$ cat src/rtl/uart_tx_arbiter_pkg.sv
// Shared UART definitions: arbiter state encoding and default sizing used by the
// transmitter, the senders and the transmit arbiter.
package uart_tx_arbiter_pkg;

  // Number of byte-stream requesters sharing one transmitter.
  localparam int unsigned UartNReqDefault    = 3;
  // Silent cycles a granted requester may hold the transmitter before losing it.
  localparam int unsigned UartTimeoutDefault = 50000;

  typedef enum logic [0:0] {
    StIdle = 1'b0,  // no owner, arbitrating
    StSend = 1'b1   // frame locked to one requester
  } arb_state_e;

endpackage

$ cat src/rtl/uart_tx_arbiter_rr_pick.sv
// Combinational round-robin priority encoder: picks the first requesting bit at or
// above ptr_i, wrapping to bit 0 when nothing at or above the pointer is requesting.
module uart_tx_arbiter_rr_pick #(
  parameter int unsigned N_REQ = 3,
  parameter int unsigned PtrW  = $clog2(N_REQ)
) (
  input  logic [N_REQ-1:0] req_i,
  input  logic [PtrW-1:0]  ptr_i,
  output logic [N_REQ-1:0] winner_o,
  output logic             any_o
);

  logic [N_REQ-1:0] mask;
  logic [N_REQ-1:0] req_hi;
  logic [N_REQ-1:0] pick;

  // Prefer requesters at/above the pointer, then isolate the lowest set bit.
  always_comb begin
    mask = '0;
    for (int i = 0; i < N_REQ; i++) begin
      mask[i] = (i >= int'(ptr_i));
    end
    req_hi   = req_i & mask;
    pick     = (|req_hi) ? req_hi : req_i;
    winner_o = pick & (~pick + N_REQ'(1));
    any_o    = |req_i;
  end

endmodule

$ cat src/rtl/uart_tx_arbiter.sv
// Round-robin arbiter that locks the UART transmitter to one requester for a whole
// frame, forwards one byte per handshake as a single-cycle strobe, and revokes the
// grant if the owner stays silent for too long.
module uart_tx_arbiter
  import uart_tx_arbiter_pkg::*;
#(
  parameter int unsigned N_REQ   = UartNReqDefault,
  parameter int unsigned TIMEOUT = UartTimeoutDefault
) (
  input  logic               clk,
  input  logic               rst,
  input  logic [N_REQ-1:0]   req_valid_i,
  input  logic [8*N_REQ-1:0] req_data_i,
  input  logic [N_REQ-1:0]   req_last_i,
  output logic [N_REQ-1:0]   req_ready_o,
  input  logic               uart_ready_i,
  output logic [7:0]         tx_data_o,
  output logic               tx_valid_o,
  output logic [N_REQ-1:0]   grant_o,
  output logic               busy_o,
  output logic               timeout_err_o
);

  localparam int unsigned PtrW = $clog2(N_REQ);
  localparam int unsigned CntW = $clog2(TIMEOUT);

  arb_state_e       state_q, state_d;
  logic [N_REQ-1:0] grant_q, grant_d;
  logic [PtrW-1:0]  rr_ptr_q, rr_ptr_d;
  logic [CntW-1:0]  idle_cnt_q, idle_cnt_d;
  logic             tx_valid_q, tx_valid_d;
  logic [7:0]       tx_data_q, tx_data_d;
  logic             timeout_err_q, timeout_err_d;

  logic [N_REQ-1:0] win;
  logic             win_any;
  logic             own_valid;
  logic             own_last;
  logic [7:0]       own_data;
  logic [PtrW-1:0]  own_next;
  logic             handshake;
  logic             idle_cycle;
  logic             timeout_hit;

  uart_tx_arbiter_rr_pick #(
    .N_REQ (N_REQ),
    .PtrW  (PtrW)
  ) u_rr_pick (
    .req_i    (req_valid_i),
    .ptr_i    (rr_ptr_q),
    .winner_o (win),
    .any_o    (win_any)
  );

  // Owner's stream fields and the pointer value that follows the owner.
  always_comb begin
    own_valid = |(req_valid_i & grant_q);
    own_last  = |(req_last_i & grant_q);
    own_data  = '0;
    own_next  = '0;
    for (int i = 0; i < N_REQ; i++) begin
      if (grant_q[i]) begin
        own_data = req_data_i[8*i +: 8];
        own_next = PtrW'((i + 1) % N_REQ);
      end
    end
  end

  // Handshake and silence qualifiers; a silent owner cannot also handshake.
  always_comb begin
    handshake   = |req_ready_o;
    idle_cycle  = (state_q == StSend) && uart_ready_i && !tx_valid_q && !own_valid;
    timeout_hit = idle_cycle && (idle_cnt_q == CntW'(TIMEOUT - 1));
  end

  // FSM state register.
  always_ff @(posedge clk or posedge rst) begin
    if (rst) begin
      state_q <= StIdle;
    end else begin
      state_q <= state_d;
    end
  end

  // FSM next state: lock on a winner, release on last byte or timeout.
  always_comb begin
    state_d = state_q;
    unique case (state_q)
      StIdle: if (win_any) state_d = StSend;
      StSend: if ((handshake && own_last) || timeout_hit) state_d = StIdle;
      default: state_d = StIdle;
    endcase
  end

  // FSM outputs: only the owner may be accepted, and never while a strobe is out.
  always_comb begin
    busy_o      = (state_q == StSend);
    req_ready_o = '0;
    if ((state_q == StSend) && uart_ready_i && !tx_valid_q) begin
      req_ready_o = grant_q & req_valid_i;
    end
  end

  // Datapath next state: grant, pointer, idle counter and transmit strobe.
  always_comb begin
    grant_d       = grant_q;
    rr_ptr_d      = rr_ptr_q;
    idle_cnt_d    = idle_cnt_q;
    tx_data_d     = tx_data_q;
    tx_valid_d    = 1'b0;
    timeout_err_d = 1'b0;
    unique case (state_q)
      StIdle: begin
        idle_cnt_d = '0;
        if (win_any) grant_d = win;
      end
      StSend: begin
        if (handshake) begin
          tx_valid_d = 1'b1;
          tx_data_d  = own_data;
          idle_cnt_d = '0;
          if (own_last) begin
            grant_d  = '0;
            rr_ptr_d = own_next;
          end
        end else if (timeout_hit) begin
          grant_d       = '0;
          rr_ptr_d      = own_next;
          idle_cnt_d    = '0;
          timeout_err_d = 1'b1;
        end else if (idle_cycle) begin
          idle_cnt_d = idle_cnt_q + CntW'(1);
        end
      end
      default: ;
    endcase
  end

  // Datapath registers; reset discards any frame in flight.
  always_ff @(posedge clk or posedge rst) begin
    if (rst) begin
      grant_q       <= '0;
      rr_ptr_q      <= '0;
      idle_cnt_q    <= '0;
      tx_valid_q    <= 1'b0;
      tx_data_q     <= 8'h00;
      timeout_err_q <= 1'b0;
    end else begin
      grant_q       <= grant_d;
      rr_ptr_q      <= rr_ptr_d;
      idle_cnt_q    <= idle_cnt_d;
      tx_valid_q    <= tx_valid_d;
      tx_data_q     <= tx_data_d;
      timeout_err_q <= timeout_err_d;
    end
  end

  assign grant_o       = grant_q;
  assign tx_valid_o    = tx_valid_q;
  assign tx_data_o     = tx_data_q;
  assign timeout_err_o = timeout_err_q;

endmodule

$ cat config.mk
export PLATFORM = asap7
export DESIGN_NAME = uart_tx_arbiter
export DESIGN_NICKNAME = d
export VERILOG_FILES = /design/src/rtl/uart_tx_arbiter_pkg.sv /design/src/rtl/uart_tx_arbiter_rr_pick.sv /design/src/rtl/uart_tx_arbiter.sv
export SDC_FILE = /design/constraint.sdc
export NUM_CORES = 1
export LEC_CHECK = 0
export ABC_AREA = 1
export BUFFER_PORTS_ARGS = -buffer_cell BUFx2_ASAP7_75t_R
export CAP_MARGIN = 15
export CORE_ASPECT_RATIO = 1.1
export CORE_MARGIN = 0.5
export CORE_UTILIZATION = 45
export CORNER = TC
export DETAILED_ROUTE_END_ITERATION = 10
export PLACE_DENSITY = 0.69
export SETUP_SLACK_MARGIN = 40.0
export SLEW_MARGIN = 10
export SYNTH_ARGS = -nofsm -noshare
export SYNTH_HDL_FRONTEND = slang
export SYNTH_SLANG_ARGS = --single-unit
$ cat constraint.sdc
# times in ps, capacitances in fF
create_clock -name clk -period 324 [get_ports clk]
set_input_delay 64.8 -clock clk [delete_from_list [all_inputs] [get_ports clk]]
set_output_delay 64.8 -clock clk [all_outputs]
set_load 1 [all_outputs]
==> summary.md, run 1 <==
| Metric | Value |
|---|---|
| CTS tree | `done` |
| Crit. End Element | `output port` |
| Worst Path Required | `259 ps` |
| Period Utilization, post-route | `85.0%` |
| Layout cell share with drive strength beyond 1 | `a little under a third` |
| Die area | `roughly 87 um2` |
| Unique masters post-synth | `27` |
| Critical Path Max Stage Delay | `between 70 and 80 ps` |
| Worst Skew | `4.28 ps` |
| Pwr/cell area | `about 12000 nW/um2` |
| Status | `complete, no violations` |
| Total congestion overflow | `0` |
| Initial DRC count | `30` |
| Dpl hpwl | `431 um` |
| Slew margin rel. | `70.6%` |
| Crit Path Max Fanout | `6` |
| Drt wl/cell | `around 1.4 um` |
| Yosys top cell area share | `38.8%` |
| Worst vdd ir | `0.00234 V` |
| Fmax | `around 3600 MHz` |
| DR WL M4 | `44 um` |
| Largest net degree at the start of global routing | `33` |
| H-tree depth | `2` |
| Synth Area per Inst | `0.134 um2` |
| Worst setup SP type | `flop` |
| Seq/Total Area, Yosys | `38.8%` |
| Fillers | `391` |
| Count leader, synth | `NOR2x1` |
| M2 wire length | `210 um` |
| Setup violators final | `0` |
| Num CTS Buffers | `5` |
| Critical path class | `reg -> out` |
| Final Core Density | `slightly below 60%` |
| Vias in the first global route | `2286` |
| Routed via count | `~2200` |
| Worst slew pin tran | `94.1 ps` |
| Clock transition at path regs | `32 ps` |
| Hold WC Path Type | `in -> async` |
| Clk buf depth | `2` |
| Row count | `32` |
| Gr usage total | `8.36%` |
| DRC | `0` |
| Initial core utilization | `45.9%` |
| Ys flop type | `DFFASRHQNx1` |
| First-pass GRT wire length | `931 um` |
| Clock latency on the worst-skew pair | `52 ps` |
| Antenna viol nets, final | `0` |
| Yosys reg bits | `32` |
| Chip Width | `8.94 um` |
| Yosys warning count | `1` |
| I/O Buffers | `49` |
| Critical Path Slowest Stage Cell | `DFFASRHQNx1` |
| Cells after Synth | `234` |
| RSZ-0062 raised after global routing | `true` |
| Crit-path cells | `INVx5 > NAND3x2 > NOR2x1 > BUFx3` |
| CTS root buffer | `BUFx2` |
| Ys async rst share | `100%` |
| CTS sink count | `32` |
| Height of the die | `approximately 9.7 um` |
| Top Ports | `50` |
| Maxcap violations | `0` |
| Ant diodes | `0` |
| Final setup TNS | `0 ps` |
| Final hold violations | `0` |
| Pre-antenna DRT Iters | `4` |
| WL final | `between 500 and 600 um` |
| M3 wire length | `277 um` |
| Area leader, netlist | `DFFASRHQNx1` |
| Top cells by count, synth | `NOR2x1, INVx1, DFFASRHQNx1` |
| Area Growth Syn to Fin | `28.6%` |
| Nets@finish | `around 370` |
| Synth area leaders | `DFFASRHQNx1, NOR2x1, NAND2x1, NOR3x1, INVx1` |
| Leak | `29.6 nW` |
| Vias per inst | `~5.6` |
| Crit path DAT | `211 ps` |
| Slew Limit Fails | `0` |
| Synthesized area | `31.2 um2` |
| Final Wtd Congestion | `0.550` |
| Min Tclk post-route | `275 ps` |
| Core footprint | `68.1 um2` |
sequential cells by signal, summed over array words and instances (netlist names):
name           flops
rr_ptr_q           2
grant_o            3
tx_data_o          8
tx_valid_o         1
busy_o             1
timeout_err_o      1
idle_cnt_q        16
stage by stage:
step | std cells | hold slack, ps | total power [mW] | setup WS, ps | cell area (um2)
floorplan | 265 | 58.0 | 0.352 | 47.5 | 32.6
global placement | 381 | 59.4 | 0.408 | 36.6 | 38.3
detailed placement | 381 | 59.7 | 0.410 | 33.4 | 38.3
CTS | 394 | 42.7 | 0.495 | 42.2 | 39.7
global route | 398 | 41.0 | 0.516 | 38.9 | 40.2
finish | 398 | 42.0 | 0.495 | 48.5 | 40.2
cells by family after synthesis:
kind of cell | count (synthesis) | share of synthesized area, %
AO/OA/AOI/OAI | 37 | 13.6
flip-flops | 32 | 38.8
XOR/XNOR | 4 | 2.05
AND/OR/NAND/NOR | 119 | 38.9
buffers and inverters | 41 | 6.49
other | 1 | 0.140
worst paths after layout:
kind,from,to,slack [ps],cells after the start
max,busy_o$_DFF_PP0_,req_ready_o[0],49,4
min,rst,tx_data_o[6]$_DFFE_PP0P_,42,3
max reg2reg,busy_o$_DFF_PP0_,rr_ptr_q[1]$_DFFE_PP0P_,55,8
min reg2reg,grant_o[0]$_DFFE_PP0P_,grant_o[0]$_DFFE_PP0P_,58,1
max in group asynchronous,rst,idle_cnt_q[9]$_DFFE_PP0P_,253,3
min in group clk,req_data_i[4],tx_data_o[4]$_DFFE_PP0P_,49,3
routing by layer:
layer	global-route usage (%)	vias to the layer above	share of wire (%)
M4	3.20	22	8.1
M1	-	911	-
M5	1.87	0	2.2
M6	0	0	0
M7	0	-	0
M2	18.3	1185	39
M3	17.4	112	51
what timing repair did:
action | 4_1_cts | 5_1_grt
hold buffers | 0 | 0
setup buffers | 5 | 4
setup endpoints to repair | 6 | 16
resized for setup | 1 | 3
pin swaps | 1 | 2
power breakdown:
group          switching, mW  internal (mW)  leakage (nW)
registers             0.0276          0.137          4.91
logic                  0.133          0.119          23.8
clock network         0.0412         0.0375         0.895
total                  0.202          0.293          29.6
final cells by class:
class / instances / area [um2] / area share (%)
clock buffers: 7 / 0.714 / 1.78
clock inverters: 1 / 0.0729 / 0.181
inverters: 38 / 1.79 / 4.46
multi-input cells: 160 / 17.2 / 42.9
flip-flops and latches: 32 / 12.1 / 30.2
well taps: 64 / 1.87 / 4.64
tie cells: 32 / 1.40 / 3.48
repair buffers: 64 / 4.97 / 12.4
cell usage in the layout (no fill, tap or decap), types with 3 or more instances in the layout:
master and count:
OA21x2 4, BUFx3 16, DFFASRHQNx1 32, AND2x2 13, NAND3x2 3, AO221x1 8
XNOR2x2 3, TIEHIx1 32, AOI21x1 7, INVx1 34, BUFx2 52, AO21x1 9
AND4x1 3, NAND3x1 5, NAND2x1 23, NOR3x1 10, AND3x1 8, OAI21x1 8
NOR2x1 49
worst max-delay path, delay by kind of cell (launching register included):
family / cells / cell delay [ps]
buffers and inverters: 2 / 36
AND/OR/NAND/NOR: 2 / 43
flip-flops: 1 / 77
Power figures use the tool's default switching activity.
==> run 2, diff against run 1 <==
clock period = 310 ps   (was 324 ps; I/O delays follow)
==> summary.md, run 2 (same netlist as run 1, synthesis figures left out) <==
| Metric | Value |
|---|---|
| Status | `complete, no violations` |
| Post-DP Area | `38.6 um2 (+0.72%)` |
| Reg area | `12.1 um2 (unchanged)` |
| Largest register by flop count | `idle_cnt_q` |
| First-pass GRT wire length | `978 um (+5.0%)` |
| CTS tree | `done` |
| Area of the multi-input gates | `17.4 um2 (+1.0%)` |
| Clock transition at path regs | `30 ps (about the same)` |
| Leak | `30.2 nW (+2.2%)` |
| Critical path depth in cells | `4 (unchanged)` |
| DR WL M4 | `41 um (-6.8%)` |
| RSZ-0062 raised after global routing | `true` |
| Min Tclk post-route | `266 ps` |
| Placed cell count | `382 (+0.26%)` |
| Pre-antenna DRT Iters | `4 (unchanged)` |
| Critical Path Slowest Stage Cell | `DFFASRHQNx1` |
| Core footprint | `68.1 um2 (unchanged)` |
| Largest net degree at the start of global routing | `33 (unchanged)` |
| Clock latency on the worst-skew pair | `51 ps (about the same)` |
| Layout cell share with drive strength beyond 1 | `33.2% (+2.4 points)` |
| Clk buf depth | `2 (unchanged)` |
| Hold WC Path Type | `in -> async` |
| Final hold violations | `0 (unchanged)` |
| Total congestion overflow | `0 (unchanged)` |
| Worst setup SP type | `flop` |
| Dpl hpwl | `444 um (+3.0%)` |
| Top Ports | `50 (unchanged)` |
| CTS sink count | `32 (unchanged)` |
| Chip Width | `8.94 um (unchanged)` |
| M3 wire length | `295 um (+6.5%)` |
| Critical Path Start | `busy_o$_DFF_PP0_` |
| H-tree depth | `2 (unchanged)` |
| Crit-path cells | `INVx5 > NAND3x2 > NOR2x1 > BUFx3` |
| CTS root buffer | `BUFx2` |
| Reg2reg end | `idle_cnt_q[9]$_DFFE_PP0P_` |
| Final setup TNS | `0 ps (unchanged)` |
| Crit Path Max Fanout | `6 (unchanged)` |
| FF-to-FF path depth | `6 (-2)` |
| Worst slew pin tran | `93.9 ps (-0.209 ps)` |
| Crit path DAT | `204 ps (-7 ps)` |
| Commonest non-fill, non-tap cell in the layout | `BUFx2` |
| Vias per inst | `5.76 (+2.9%)` |
| Initial DRC count | `30 (unchanged)` |
| Critical path endpoint | `req_ready_o[1]` |
| Num CTS Buffers | `5 (unchanged)` |
| Reg2reg start | `idle_cnt_q[8]$_DFFE_PP0P_` |
| CP top delay family | `flip-flops` |
| Worst vdd ir | `0.00322 V (+38%)` |
| Fillers | `390 (-0.26%)` |
| Setup violators final | `0 (unchanged)` |
| Cell area after layout | `40.7 um2 (+1.4%)` |
| Vias in the first global route | `2269 (-0.74%)` |
| Slew margin rel. | `70.7% (about the same)` |
| Antenna viol nets, final | `0 (unchanged)` |
| Worst Path Required | `248 ps (-11 ps)` |
| WL final | `566 um (+4.2%)` |
| Height of the die | `9.74 um (unchanged)` |
| Worst Skew | `4.75 ps (+0.478 ps)` |
| Nets@finish | `372 (+1.6%)` |
| Initial core utilization | `45.9% (unchanged)` |
| Final Non-Filler Cells | `404 (+1.5%)` |
| Drt wl/cell | `1.40 um (+2.7%)` |
| Max reg flops | `16 (unchanged)` |
| Ant diodes | `0 (unchanged)` |
| Final Wtd Congestion | `0.558 (+1.6%)` |
| Final Core Density | `59.8% (+0.81 points)` |
| DRC | `0 (unchanged)` |
| Routed via count | `2329 (+4.4%)` |
| Pwr/cell area | `12800 nW/um2 (+3.9%)` |
| Worst Path Buf+Inv | `2 (unchanged)` |
| R2r setup slk | `47 ps (-8 ps)` |
| Die area | `87.1 um2 (unchanged)` |
| Area Growth Syn to Fin | `30.4%` |
| M2 wire length | `215 um (+2.4%)` |
| Period Utilization, post-route | `a little under nine tenths` |
| Crit. End Element | `output port` |
| Fmax | `between 3000 and 4000 MHz` |
| Critical path class | `reg -> out` |
| Slew Limit Fails | `0 (unchanged)` |
| Gr usage total | `8.69% (+0.32 points)` |
| Critical Path Max Stage Delay | `76 ps (about the same)` |
| Most frequent cells in the layout | `BUFx2, NOR2x1, INVx1` |
| Row count | `32 (unchanged)` |
| Maxcap violations | `0 (unchanged)` |
| I/O Buffers | `49 (unchanged)` |
-- run 2: cell count changes in the layout (fill, tap and decap cells not counted), moves of 2 or more --
cell     delta
BUFx2       +2
BUFx3       +7
NAND2x1     -2
NAND2x2     +2
-- run 2: repair_timing --
item | CTS | global route
setup endpoints to repair | 13 | 15
gates resized for setup | 1 | 5
cloned | 0 | 0
setup buffers | 7 | 7
pin swaps | 1 | 1
hold buffers | 0 | 0
-- run 2: final cells by class --
cell class	instances	area share, %
multi-input cells	160	42.7
flip-flops and latches	32	29.8
repair buffers	70	13.4
well taps	64	4.58
inverters	38	4.44
tie cells	32	3.44
clock buffers	8	1.68
-- run 2: worst min-delay path by stage --
stage	from	cells past startpoint	to
after detailed placement	grant_o[0]$_DFFE_PP0P_	1	grant_o[0]$_DFFE_PP0P_
final	rst	3	idle_cnt_q[2]$_DFFE_PP0P_
after global routing	rst	3	tx_data_o[5]$_DFFE_PP0P_
after floorplan	grant_o[0]$_DFFE_PP0P_	1	grant_o[0]$_DFFE_PP0P_
after CTS	rst	3	tx_data_o[7]$_DFFE_PP0P_
after global placement	grant_o[0]$_DFFE_PP0P_	1	grant_o[0]$_DFFE_PP0P_
-- run 2: metal layers --
layer / global-route usage [%] / up-vias / share of wire [%]
M2: 19.7 / 1265 / 38
M4: 3.00 / 22 / 7.2
M1: - / 923 / -
M5: 2.21 / 0 / 2.5
M7: 0 / - / 0
M3: 17.6 / 119 / 52
M6: 0 / 0 / 0
-- run 2: stage by stage --
step	hold slack, ps	setup slack, ps	total power, mW
floorplan	58.0	37.6	0.369
global placement	59.9	36.1	0.428
detailed placement	60.8	35.0	0.429
CTS	41.9	38.8	0.515
global route	40.6	34.3	0.544
finish	41.2	44.0	0.522
-- run 2: worst reg2reg max path, stage by stage (launching register included) --
cell,delay (ps)
DFFASRHQNx1,81
NOR2x2,33
NAND2x1,26
NOR3x1,21
NAND2x2,21
BUFx3,31
AND4x1,34
-- run 2: where the power goes --
group / switching, mW / internal [mW]
combinational: 0.143 / 0.134
clock: 0.0408 / 0.0334
sequential: 0.0278 / 0.143
